File: config.mk
export PLATFORM = asap7
export DESIGN_NAME = axi_err_slv
export DESIGN_NICKNAME = d
export VERILOG_FILES = /design/src/rtl/axi_err_slv.sv
export SDC_FILE = /design/constraint.sdc
export NUM_CORES = 1
export LEC_CHECK = 0
export ABC_AREA = 1
export BUFFER_PORTS_ARGS = -buffer_cell BUFx4_ASAP7_75t_R
export CORE_UTILIZATION = 40
export CORNER = BC
export CTS_CLUSTER_SIZE = 8
export DETAILED_ROUTE_END_ITERATION = 7
export GPL_ROUTABILITY_DRIVEN = 1
export PLACE_DENSITY = 0.58
export SKIP_LAST_GASP = 1
export SYNTH_ARGS = -nofsm -noshare
export SYNTH_HDL_FRONTEND = slang
export SYNTH_HIERARCHICAL = 1
export SYNTH_MINIMUM_KEEP_SIZE = 0
export SYNTH_SLANG_ARGS = --single-unit
File: constraint.sdc
# times in ps, capacitances in fF
create_clock -name clk_i -period 700 [get_ports clk_i]
set_input_delay 35 -clock clk_i [delete_from_list [all_inputs] [get_ports clk_i]]
set_output_delay 35 -clock clk_i [all_outputs]
set_load 5 [all_outputs]
File: src/rtl/axi_err_slv.sv
// AXI4 default/error responder: accepts every AW/W/AR, discards write data and
// answers each transaction with RespCode on B and R, preserving IDs and burst lengths.

module axi_err_slv_fifo #(
   parameter int unsigned Width = 4,
   parameter int unsigned Depth = 4
) (
   input  logic             clk_i,
   input  logic             rst_i,
   input  logic             push_i,
   input  logic [Width-1:0] data_i,
   input  logic             pop_i,
   output logic             full_o,
   output logic             empty_o,
   output logic [Width-1:0] head_o
);
   localparam int unsigned PtrW = $clog2(Depth) + 1;

   logic [PtrW-1:0]  wr_q, wr_d, rd_q, rd_d;
   logic [Width-1:0] mem_q [Depth];
   logic             push_ok, pop_ok;

   // Extra pointer MSB distinguishes full from empty when the index bits match.
   assign full_o  = (wr_q[PtrW-1] != rd_q[PtrW-1]) && (wr_q[PtrW-2:0] == rd_q[PtrW-2:0]);
   assign empty_o = (wr_q == rd_q);
   assign head_o  = empty_o ? '0 : mem_q[rd_q[PtrW-2:0]];
   assign push_ok = push_i && !full_o;
   assign pop_ok  = pop_i && !empty_o;

   always_comb begin
      wr_d = wr_q;
      rd_d = rd_q;
      if (push_ok) wr_d = wr_q + PtrW'(1);
      if (pop_ok)  rd_d = rd_q + PtrW'(1);
   end

   always_ff @(posedge clk_i or posedge rst_i) begin
      if (rst_i) begin
         wr_q <= '0;
         rd_q <= '0;
      end else begin
         wr_q <= wr_d;
         rd_q <= rd_d;
      end
   end

   always_ff @(posedge clk_i) begin
      if (push_ok) mem_q[wr_q[PtrW-2:0]] <= data_i;
   end
endmodule

module axi_err_slv #(
   parameter int unsigned IdWidth   = 4,
   parameter int unsigned DataWidth = 32,
   parameter logic [1:0]  RespCode  = 2'b11,
   parameter logic [31:0] RespData  = 32'hBADC_AB1E,
   parameter int unsigned MaxTrans  = 4
) (
   input  logic                 clk_i,
   input  logic                 rst_i,
   input  logic                 aw_valid_i,
   output logic                 aw_ready_o,
   input  logic [IdWidth-1:0]   aw_id_i,
   input  logic [7:0]           aw_len_i,
   input  logic                 w_valid_i,
   output logic                 w_ready_o,
   input  logic                 w_last_i,
   output logic                 b_valid_o,
   input  logic                 b_ready_i,
   output logic [IdWidth-1:0]   b_id_o,
   output logic [1:0]           b_resp_o,
   input  logic                 ar_valid_i,
   output logic                 ar_ready_o,
   input  logic [IdWidth-1:0]   ar_id_i,
   input  logic [7:0]           ar_len_i,
   output logic                 r_valid_o,
   input  logic                 r_ready_i,
   output logic [IdWidth-1:0]   r_id_o,
   output logic [DataWidth-1:0] r_data_o,
   output logic [1:0]           r_resp_o,
   output logic                 r_last_o
);
   localparam logic [DataWidth-1:0] RData = DataWidth'(RespData);

   typedef enum logic {R_IDLE, R_BURST} r_state_e;

   logic               aw_full, aw_empty, b_full, b_empty;
   logic               w_last_hs;
   logic [IdWidth-1:0] aw_head;
   logic               unused_aw_len;

   // Write bursts are delimited by w_last_i alone, so the AW length is never needed.
   assign unused_aw_len = ^aw_len_i;

   assign aw_ready_o = !aw_full;
   assign w_ready_o  = !aw_empty && !b_full;
   assign w_last_hs  = w_valid_i && w_ready_o && w_last_i;
   assign b_valid_o  = !b_empty;
   assign b_resp_o   = RespCode;

   axi_err_slv_fifo #(.Width(IdWidth), .Depth(MaxTrans)) u_aw_fifo (
      .clk_i   (clk_i),
      .rst_i   (rst_i),
      .push_i  (aw_valid_i),
      .data_i  (aw_id_i),
      .pop_i   (w_last_hs),
      .full_o  (aw_full),
      .empty_o (aw_empty),
      .head_o  (aw_head)
   );

   axi_err_slv_fifo #(.Width(IdWidth), .Depth(MaxTrans)) u_b_fifo (
      .clk_i   (clk_i),
      .rst_i   (rst_i),
      .push_i  (w_last_hs),
      .data_i  (aw_head),
      .pop_i   (b_ready_i),
      .full_o  (b_full),
      .empty_o (b_empty),
      .head_o  (b_id_o)
   );

   r_state_e           state_q, state_d;
   logic [7:0]         cnt_q, cnt_d;
   logic [IdWidth-1:0] id_q, id_d;

   always_comb begin
      state_d    = state_q;
      cnt_d      = cnt_q;
      id_d       = id_q;
      ar_ready_o = 1'b0;
      r_valid_o  = 1'b0;
      unique case (state_q)
         R_IDLE: begin
            ar_ready_o = 1'b1;
            if (ar_valid_i) begin
               id_d    = ar_id_i;
               cnt_d   = ar_len_i;
               state_d = R_BURST;
            end
         end
         R_BURST: begin
            r_valid_o = 1'b1;
            if (r_ready_i) begin
               if (cnt_q == 8'd0) state_d = R_IDLE;
               else               cnt_d   = cnt_q - 8'd1;
            end
         end
         default: state_d = R_IDLE;
      endcase
   end

   assign r_last_o = r_valid_o && (cnt_q == 8'd0);
   assign r_id_o   = id_q;
   assign r_data_o = RData;
   assign r_resp_o = RespCode;

   always_ff @(posedge clk_i or posedge rst_i) begin
      if (rst_i) begin
         state_q <= R_IDLE;
         cnt_q   <= '0;
         id_q    <= '0;
      end else begin
         state_q <= state_d;
         cnt_q   <= cnt_d;
         id_q    <= id_d;
      end
   end
endmodule

After elaboration in Yosys (flattened, before gate mapping)

Memory sizes are Yosys's and may differ from the RTL's.
Cells that the tools add are included.

Flip-flop bits (word level): 25
Latch bits: 0
Memory bits (writable): 32
Memory bits (read-only): 0
Bits of input ports: 32
Output and inout port bits: 50
Memories kept: 2

Add/sub/neg operators: 5
$mul: 0
Divide/modulo/power cells: 0
$lt $le $gt $ge: 0
Eq/ne operators: 9
Shift operators: 0
Mux-type cells: 16
Bitwise logic cells: 1
Reductions and logical operators: 17

Memories:

| name            | depth | width | rd ports | clocked after memory_dff | wr ports | RTL line | RTL |
|---|---|---|---|---|---|---|---|
| u_aw_fifo.mem_q | 4     | 4     | 1        | 0                        | 1        | 20       | `logic [Width-1:0] mem_q [Depth];` |
| u_b_fifo.mem_q  | 4     | 4     | 1        | 0                        | 1        | 20       |  |

Operator list:

| cell                                                                | number |
|---|---|
| 8-bit 2-to-1 mux                                                    | 3 |
| 8-bit case mux with 2 select lines                                  | 1 |
| 3-bit by 1-bit adder with 3-bit output (second input constant)      | 4 |
| 1-bit logical AND                                                   | 10 |
| 1-bit 2-to-1 mux                                                    | 9 |
| 8-bit zero test                                                     | 1 |
| 4-bit 2-to-1 mux                                                    | 2 |
| 8-bit by 1-bit subtractor with 8-bit output (second input constant) | 1 |
| 3-bit equality test                                                 | 2 |
| 2-bit != test (second input constant)                               | 3 |
| 2-bit equality test                                                 | 2 |
| 1-bit zero test                                                     | 4 |
| 3-bit AND reduction                                                 | 1 |
| 1-bit != test                                                       | 2 |
| 1-bit case mux with 2 select lines                                  | 1 |
| 2-bit AND reduction                                                 | 1 |
| 1-bit NOT                                                           | 1 |

Depth between registers and ports, before layout

Gate-level depths: netlist of the first run.

Depth in word-level cells: 9
Gate-level depth with buffers: 13

By module

The synthesis of the first run kept the hierarchy.

Modules (own cells, without submodules):

| module           | instances | cells each | area each (um^2) |
|---|---|---|---|
| axi_err_slv_fifo | 2         | 160        | 21.389 |
| axi_err_slv      | 1         | 144        | 16.665 |

Worst setup path after synthesis of the first run

OpenSTA, ideal clock, no wires.

Path type: flip-flop to flip-flop
From: register u_aw_fifo.wr_q[1]
To: memory u_b_fifo.mem_q[3][3]
Setup time: 15.4 ps
Data arrival time: 251.5 ps
Data required time: 684.6 ps
Path slack: 433.1 ps
Cell stages (with the launch flop): 13
Buffers on the path: 2
Clock period less this slack: 266.9 ps
Path through: DFFASRHQNx1 XOR2x2 NOR2x1 NAND2x1 INVx1 NOR2x1 AND3x1 INVx1 AOI21x1 BUFx6f BUFx12f NAND3x1 NAND2x2

Word-level cells in the longest chain between the ends: 8

RTL lines:

| element                                | RTL line | RTL |
|---|---|---|
| from (decl)                            | 19       | `logic [PtrW-1:0] wr_q, wr_d, rd_q, rd_d;` |
| from (signal assigned)                 | 42       | `wr_q <= wr_d;` |
| 3-bit equality test                    | 25       | `assign empty_o = (wr_q == rd_q);` |
| net aw_empty                           | 87       | `logic aw_full, aw_empty, b_full, b_empty;` |
| 1-bit zero test                        | 96       | `assign w_ready_o = !aw_empty && !b_full;` |
| 1-bit logical AND                      | 96       |  |
| net w_ready_o                          | 66       | `output logic w_ready_o,` |
| 1-bit logical AND (2 in a row)         | 97       | `assign w_last_hs = w_valid_i && w_ready_o && w_last_i;` |
| net w_last_hs                          | 88       | `logic w_last_hs;` |
| 1-bit logical AND                      | 27       | `assign push_ok = push_i && !full_o;` |
| 1-bit 2-to-1 mux                       | 48       | `if (push_ok) mem_q[wr_q[PtrW-2:0]] <= data_i;` |
| 1-bit 2-to-1 mux (implied by the code) | 48       |  |
| to (decl)                              | 20       |  |

The timed path passes the listed nets, and every way through them passes these cells.

Worst setup path after layout of the first run

From: register u_aw_fifo.rd_q[0]
To: memory u_b_fifo.mem_q[1][3]

Word-level cells in the longest chain between the ends: 8

RTL lines:

| element                                | RTL line | RTL |
|---|---|---|
| from (decl)                            | 19       |  |
| from (signal assigned)                 | 43       | `rd_q <= rd_d;` |
| 3-bit equality test                    | 25       |  |
| net aw_empty                           | 87       |  |
| 1-bit zero test                        | 96       |  |
| 1-bit logical AND                      | 96       |  |
| 1-bit logical AND (2 in a row)         | 97       |  |
| net w_last_hs                          | 88       |  |
| 1-bit logical AND                      | 27       |  |
| 1-bit 2-to-1 mux                       | 48       |  |
| 1-bit 2-to-1 mux (implied by the code) | 48       |  |

The timed path passes the listed nets, and every way through them passes these cells.

==> results by group, run 1 <==
Pwr
  – Comb pwr share: 0.612
  – Power per cell area: about 15000 nW/µm²
  – Peak supply drop: roughly 0.0027 V
  – Sw frac: 0.453
  – Clock power frac: 0.112
  – Seq pwr share: 0.276
  – Internal: ~0.54 mW
  – Net Sw Power: ~0.44 mW
  – Static Leakage: 36.3 nW
  – Tot Pwr: ~1 mW

STA
  – Final max-slew violation count: 0
  – Final setup viols: 0
  – Relative slew slack: 0.511
  – Final hold vios: 0
  – Slew at the pin closest to its max-slew limit: 156 ps
  – RSZ-0062 raised after global routing: false
  – Setup TNS Final: 0 ps
  – Fmax: between 3 and 4 GHz
  – Max Clock Skew: roughly 2.4 ps
  – Min Clock Period, post-route: between 300 and 400 ps
  – Fin crit share: 0.447

Logic synthesis
  – Synth area leader: DFFASRHQNx1
  – Syn Area/Cell: ~0.13 µm²
  – Main flop type after synthesis: DFFHQNx1
  – Area contributors post-synth: DFFASRHQNx1, DFFHQNx1, OAI21x1
  – YS warnings: 34
  – Seq cells post-synth: between 50 and 60
  – Synth Instances: ~460
  – Mapped Area: a little under 60 µm²
  – Area share of the largest cell type after synthesis: 0.159
  – Seq/Total Area, Yosys: 0.316
  – Fraction of registers with async set/reset: 0.439
  – Netlist cell types: 30

Finish
  – # diodes: 0
  – Fill cells: 785
  – Layout cell share with drive strength beyond 1: 0.300
  – Synth-to-layout area growth: 9.69%
  – Fin nets: 544
  – Final Cell Area: about 65 µm²
  – Final non-filler cell total: approximately 610

Die
  – Ports: 82
  – DIE AREA: 201 µm²
  – Core ar.: roughly 140 µm²
  – Die Wd: approximately 14 µm
  – Die height: ~14 µm
  – Std cell rows: 44
  – Initial Util: 0.412

Worst hold path
  – Worst Hold Launch: ar_id_i[3]
  – WHS Path Cells: 2
  – Hold Crit Class: in -> reg
  – Hold Path End: r_id_o[3]$_DFFE_PP0P_

Critical path
  – CP bufs+invs: 3
  – CP max stage delay: 74 ps
  – Crit Path Class: reg -> reg
  – Slowest-stage cell, CP: DFFASRHQNx1
  – CP startpoint: u_aw_fifo/rd_q[0]$_DFFE_PP0P_
  – Crit start category: flop
  – Crit. End Element: flop
  – FF-to-FF path depth: 11
  – Max FO, Critical Path: 12
  – Reg2reg end: u_b_fifo/mem_q[1][3]$_DFFE_PP_
  – Crit path DAT: ~350 ps
  – Worst EP required: between 700 and 800 ps
  – Reg2reg setup slack: just under 400 ps
  – CP top delay family: simple AND/OR/NAND/NOR gates
  – FF-to-FF Start: u_aw_fifo/rd_q[0]$_DFFE_PP0P_
  – CP cell instances: XOR2x2, NOR2x1, NAND2x1, INVx1, NOR2x1, AND3x1, INVx1, AOI21x1, BUFx12, NAND3x1, NAND2x2

Placement
  – Placed cell areas: approximately 63 µm²
  – Cells after DPL: 588
  – Dpl hpwl: 742 µm
  – GPL Wtd Cong: a little over 0.5
  – IO buf count: 37

CTS
  – PostCTS Resize Cnt: 0
  – Postcts setup bufs: 0
  – Cts hold-fix bufs: 0
  – Clock latency on the worst-skew pair: 45 ps
  – CTS sink count: 57
  – CTS tree: built
  – H-tree levels: 3
  – Root Driver: BUFx4
  – Clock transition at the registers of the reported paths: roughly 15 ps
  – CTS buffer count: 9
  – Max Root-Sink Buffers: 2

Global route
  – GRT Residual Overflow: 0
  – Largest net degree at the start of global routing: 20
  – First-pass GRT wire length: around 1.6 mm
  – Vias in the first global route: 3398
  – GR Util All Layers: 0.0617

Drt
  – Vias: approximately 3500
  – Residual DRC: 0
  – Drt total wl: about 940 µm
  – TritonRoute pass-1 iters: 4
  – Post-route ant nets: 0
  – DR WL/cell: between 1.5 and 2 µm
  – DR iter-0 viols: 54
  – Vias per inst: about 5.8

Run status
  – Status: finished clean

Flow run
  – MaxCap Viol Count: 0
==> Yosys cell counts (2+ instances only) <==
library cell and instances:
AND2x2 14, XNOR2x1 4, NAND3x1 34, XNOR2x2 4
NOR2x1 22, DFFHQNx1 32, BUFx2 48, NAND2x1 40
AOI21x1 13, XOR2x2 13, DFFASRHQNx1 25, INVx1 71
BUFx6f 9, TIEHIx1 3, AO21x1 7, NAND2x2 19
OAI21x1 48, INVx3 2, OA21x2 43, BUFx12f 2
NOR3x1 2
==> state kept, by name (all words and copies together), names as in the netlist <==
signal,flops
u_b_fifo/rd_q,3
u_aw_fifo/mem_q,16
u_b_fifo/mem_q,16
cnt_q,8
r_id_o,4
state_q,1
u_aw_fifo/rd_q,3
u_b_fifo/wr_q,3
u_aw_fifo/wr_q,3
==> final cells by class <==
type,instances,area [µm²],share of cell area
multi-input combinational,269,31.6,0.485
sequential,57,18.8,0.288
clock inverter,1,0.0437,0.000671
timing repair buffer,40,4.32,0.0662
clock buffer,15,1.85,0.0284
tie,61,2.67,0.0409
inverter,74,3.31,0.0508
tap,88,2.57,0.0394
==> worst reg2reg max path: cells and delay by family, from the launching register on <==
family / cells / stage delay [ps]
flip-flops: 1 / 74
AND/OR/NAND/NOR: 6 / 96
XOR/XNOR: 1 / 40
buffers and inverters: 3 / 57
AO/OA/AOI/OAI: 1 / 38
==> worst max-delay path by stage <==
stage | cells after the start | endpoint
after CTS | 11 | u_b_fifo/mem_q[2][2]$_DFFE_PP_
after detailed placement | 11 | u_b_fifo/mem_q[2][2]$_DFFE_PP_
after global routing | 11 | u_b_fifo/mem_q[1][3]$_DFFE_PP_
after floorplan | 12 | u_b_fifo/mem_q[3][3]$_DFFE_PP_
final | 11 | u_b_fifo/mem_q[1][3]$_DFFE_PP_
after global placement | 10 | u_b_fifo/mem_q[2][1]$_DFFE_PP_
==> cell usage in the layout, fill, tap and decap left out <==
cell type	netlist	final
XNOR2x2	4	4
TIELOx1	1	13
BUFx12	0	4
NOR3x1	2	2
NAND3x1	34	34
XNOR2x1	4	4
OA21x2	43	43
INVx1	71	72
NOR2x2	1	1
AOI21x1	13	13
NAND2x2	19	19
INVx2	1	1
OA22x2	1	1
AO21x1	7	7
AND2x2	14	14
BUFx4f	0	4
OAI21x1	48	48
NOR2x1	22	22
TIEHIx1	3	48
NOR3x2	1	1
XOR2x2	13	13
OR2x2	1	1
DFFHQNx1	32	32
NAND2x1	40	40
DFFASRHQNx1	25	25
BUFx2	48	1
BUFx4	0	46
AND3x1	1	1
INVx3	2	2
OAI22x1	1	1
==> per-stage QoR <==
stage           util  setup WS [ps]  hold WS (ps)
5_1_grt        0.452            372          3.70
2_1_floorplan      -            433          32.6
6_report       0.452            387          6.81
4_1_cts        0.451            387         0.885
3_3_place_gp   0.435            368          42.3
3_5_place_dp   0.438            385          42.2
==> metal layers <==
metal,part of all wire,wire (µm),GRT usage,up-vias
M3,0.46,432,0.113,110
M6,0,0,0,0
M1,-,-,-,1437
M2,0.42,392,0.137,1903
M4,0.060,56,0.0217,59
M5,0.063,59,0.0314,0
M7,0,0,0,-
==> kinds of logic after synthesis <==
group	share of synthesized area
buffers and inverters	0.148
AOI/OAI and AO/OA	0.209
and+or+nand+nor	0.266
other	0.00294
DFF	0.316
xor gates and xnor gates	0.0576
==> power groups by stage <==
stage / sequential (mW) / combinational [mW] / clock [mW]
after floorplan: 0.254 / 0.582 / 0
after global placement: 0.275 / 0.593 / 0
after detailed placement: 0.276 / 0.605 / 0
after CTS: 0.272 / 0.606 / 0.112
after global routing: 0.276 / 0.629 / 0.116
final: 0.271 / 0.601 / 0.110
Power figures use the tool's default switching activity.
==> run 2, diff against run 1 <==
--- a/config.mk
+++ b/config.mk
@@ -12,7 +12,7 @@
 export CTS_CLUSTER_SIZE = 8
 export DETAILED_ROUTE_END_ITERATION = 7
 export GPL_ROUTABILITY_DRIVEN = 1
-export PLACE_DENSITY = 0.58
+export PLACE_DENSITY = 0.6
 export SKIP_LAST_GASP = 1
 export SYNTH_ARGS = -nofsm -noshare
 export SYNTH_HDL_FRONTEND = slang
==> constraint.sdc (replaced) <==
# times in ps, capacitances in fF
create_clock -name clk_i -period 260 [get_ports clk_i]
set_input_delay 13 -clock clk_i [delete_from_list [all_inputs] [get_ports clk_i]]
set_output_delay 13 -clock clk_i [all_outputs]
set_load 5 [all_outputs]
==> results by group, run 2 (synthesis gave the netlist of run 1 again) <==
Run status
  – Status: finished clean

Placement
  – GPL Wtd Cong: 0.527 (+2.6%)
  – Dpl hpwl: 755 µm (+1.8%)
  – IO buf count: 37 (unchanged)
  – Placed cell areas: 64.1 µm² (+1.4%)
  – Cells after DPL: 598 (+1.7%)

Global route
  – Vias in the first global route: 3549 (+4.4%)
  – First-pass GRT wire length: 1.62 mm (+4.1%)
  – GRT Residual Overflow: 0 (unchanged)
  – Largest net degree at the start of global routing: 20 (unchanged)
  – GR Util All Layers: 0.0647 (+0.00300)

STA
  – Final setup viols: 0 (unchanged)
  – Min Clock Period, post-route: ~250 ps
  – Final hold vios: 0 (unchanged)
  – Max Clock Skew: 2.91 ps (+0.499 ps)
  – Relative slew slack: 0.668 (+0.157)
  – Slew at the pin closest to its max-slew limit: 106 ps (-50.2 ps)
  – RSZ-0062 raised after global routing: false
  – Fmax: roughly 4.1 GHz
  – Setup TNS Final: 0 ps (unchanged)
  – Fin crit share: 0.944
  – Final max-slew violation count: 0 (unchanged)

Finish
  – Most common cell after layout, fill and taps aside: INVx1
  – Multi-input combinational cell area: 31.8 µm² (+0.55%)
  – Layout cell share with drive strength beyond 1: 0.350 (+0.0498)
  – Register Area: 18.8 µm² (unchanged)
  – Final non-filler cell total: 640 (+5.8%)
  – Fin nets: 579 (+6.4%)
  – Final Cell Area: 68.1 µm² (+4.4%)
  – Most frequent cells in the layout: INVx1, OAI21x1, TIEHIx1
  – Fill cells: 795 (+1.3%)
  – # diodes: 0 (unchanged)
  – Synth-to-layout area growth: 14.5%

CTS
  – Clock transition at the registers of the reported paths: 15 ps (about the same)
  – Clock latency on the worst-skew pair: 46 ps (about the same)
  – Cts hold-fix bufs: 26 (+26)
  – Max Root-Sink Buffers: 2 (unchanged)
  – H-tree levels: 3 (unchanged)
  – CTS sink count: 57 (unchanged)
  – PostCTS Resize Cnt: 0 (unchanged)
  – Postcts setup bufs: 0 (unchanged)
  – CTS buffer count: 9 (unchanged)
  – Root Driver: BUFx4
  – CTS tree: built

Drt
  – Vias per inst: 5.75 (-0.81%)
  – Vias: 3682 (+4.9%)
  – DR WL/cell: 1.53 µm (-2.0%)
  – Residual DRC: 0 (unchanged)
  – Post-route ant nets: 0 (unchanged)
  – TritonRoute pass-1 iters: 3 (-1)
  – DR iter-0 viols: 29 (-46%)
  – Drt total wl: 976 µm (+3.7%)

Flow run
  – MaxCap Viol Count: 0 (unchanged)

Die
  – DIE AREA: 201 µm² (unchanged)
  – Die Wd: 14.2 µm (unchanged)
  – Ports: 82 (unchanged)
  – Die height: 14.2 µm (unchanged)
  – Core ar.: 144 µm² (unchanged)
  – Initial Util: 0.412 (unchanged)
  – Std cell rows: 44 (unchanged)

Critical path
  – Crit Path Class: reg -> out
  – CP cell instances: BUFx3, INVx1, OA21x2, OA21x2, OA21x2, BUFx4
  – CP startpoint: u_b_fifo/rd_q[0]$_DFFE_PP0P_
  – FF-to-FF path depth: 11 (unchanged)
  – Crit. End Element: primary output
  – Worst setup path endpoint: b_id_o[3]
  – Slowest-stage cell, CP: DFFASRHQNx1
  – CP bufs+invs: 3 (unchanged)
  – FF-to-FF Start: u_aw_fifo/rd_q[2]$_DFFE_PP0P_
  – Cell depth of the worst setup path: 6 (-5)
  – Reg2reg setup slack: 21 ps (-366 ps)
  – CP max stage delay: 48 ps (-26 ps)
  – Reg2reg end: u_b_fifo/mem_q[1][1]$_DFFE_PP_
  – Worst EP required: 247 ps (-489 ps)
  – Max FO, Critical Path: 11 (-1)
  – CP top delay family: buffers and inverters
  – Crit start category: flop
  – Top cell by count, worst path: OA21x2
  – Crit path DAT: 233 ps (-117 ps)

Pwr
  – Peak supply drop: 0.00719 V (+170%)
  – Power per cell area: 39800 nW/µm² (+160%)
  – Tot Pwr: 2.71 mW (+180%)
  – Static Leakage: 38.5 nW (+6.0%)

Worst hold path
  – Hold Crit Class: in -> async
run 2: layer usage:
layer / up-vias / wire length, µm / GRT usage
M1: 1508 / - / -
M2: 1968 / 383 / 0.137
M3: 145 / 468 / 0.125
M4: 61 / 62 / 0.0285
M5: 0 / 60 / 0.0272
M6: 0 / 0 / 0
M7: - / 0 / 0
run 2: how the worst min path moves through the flow:
stage / slack (ps) / start / endpoint
2_1_floorplan: 11 / rst_i / u_aw_fifo/rd_q[0]$_DFFE_PP0P_
3_3_place_gp: 30 / rst_i / u_aw_fifo/rd_q[0]$_DFFE_PP0P_
3_5_place_dp: 30 / rst_i / u_aw_fifo/rd_q[0]$_DFFE_PP0P_
4_1_cts: 0.8 / rst_i / cnt_q[3]$_DFFE_PP0P_
5_1_grt: 3 / aw_id_i[2] / u_aw_fifo/mem_q[1][2]$_DFFE_PP_
6_report: 3 / rst_i / cnt_q[3]$_DFFE_PP0P_
run 2: cell type report:
| type | count | share of cell area |
|---|---|---|
| Inverter | 74 | 0.0486 |
| Tap cell | 88 | 0.0377 |
| Tie cell | 61 | 0.0392 |
| Multi-Input combinational cell | 269 | 0.467 |
| Timing Repair Buffer | 75 | 0.100 |
| Sequential cell | 57 | 0.276 |
| Clock buffer | 16 | 0.0302 |
run 2: stage by stage:
| stage | worst slack, ps | utilization | hold WS, ps |
|---|---|---|---|
| floorplan | 1.54 | - | 10.6 |
| global placement | 19.1 | 0.444 | 30.0 |
| detailed placement | 17.7 | 0.444 | 30.3 |
| CTS | 11.6 | 0.472 | 0.845 |
| global route | 3.21 | 0.472 | 2.68 |
| finish | 14.5 | 0.472 | 2.84 |
run 2: worst min-delay path, delay by kind of cell:
kind	cells	cell delay, ps
buf+inv	3	62
run 2: power by group:
part / leakage, nW / total (mW) / switching (mW) / internal [mW]
registers: 8.05 / 0.679 / 0.0999 / 0.579
logic: 28.8 / 1.71 / 0.987 / 0.724
clock network: 1.70 / 0.317 / 0.121 / 0.195
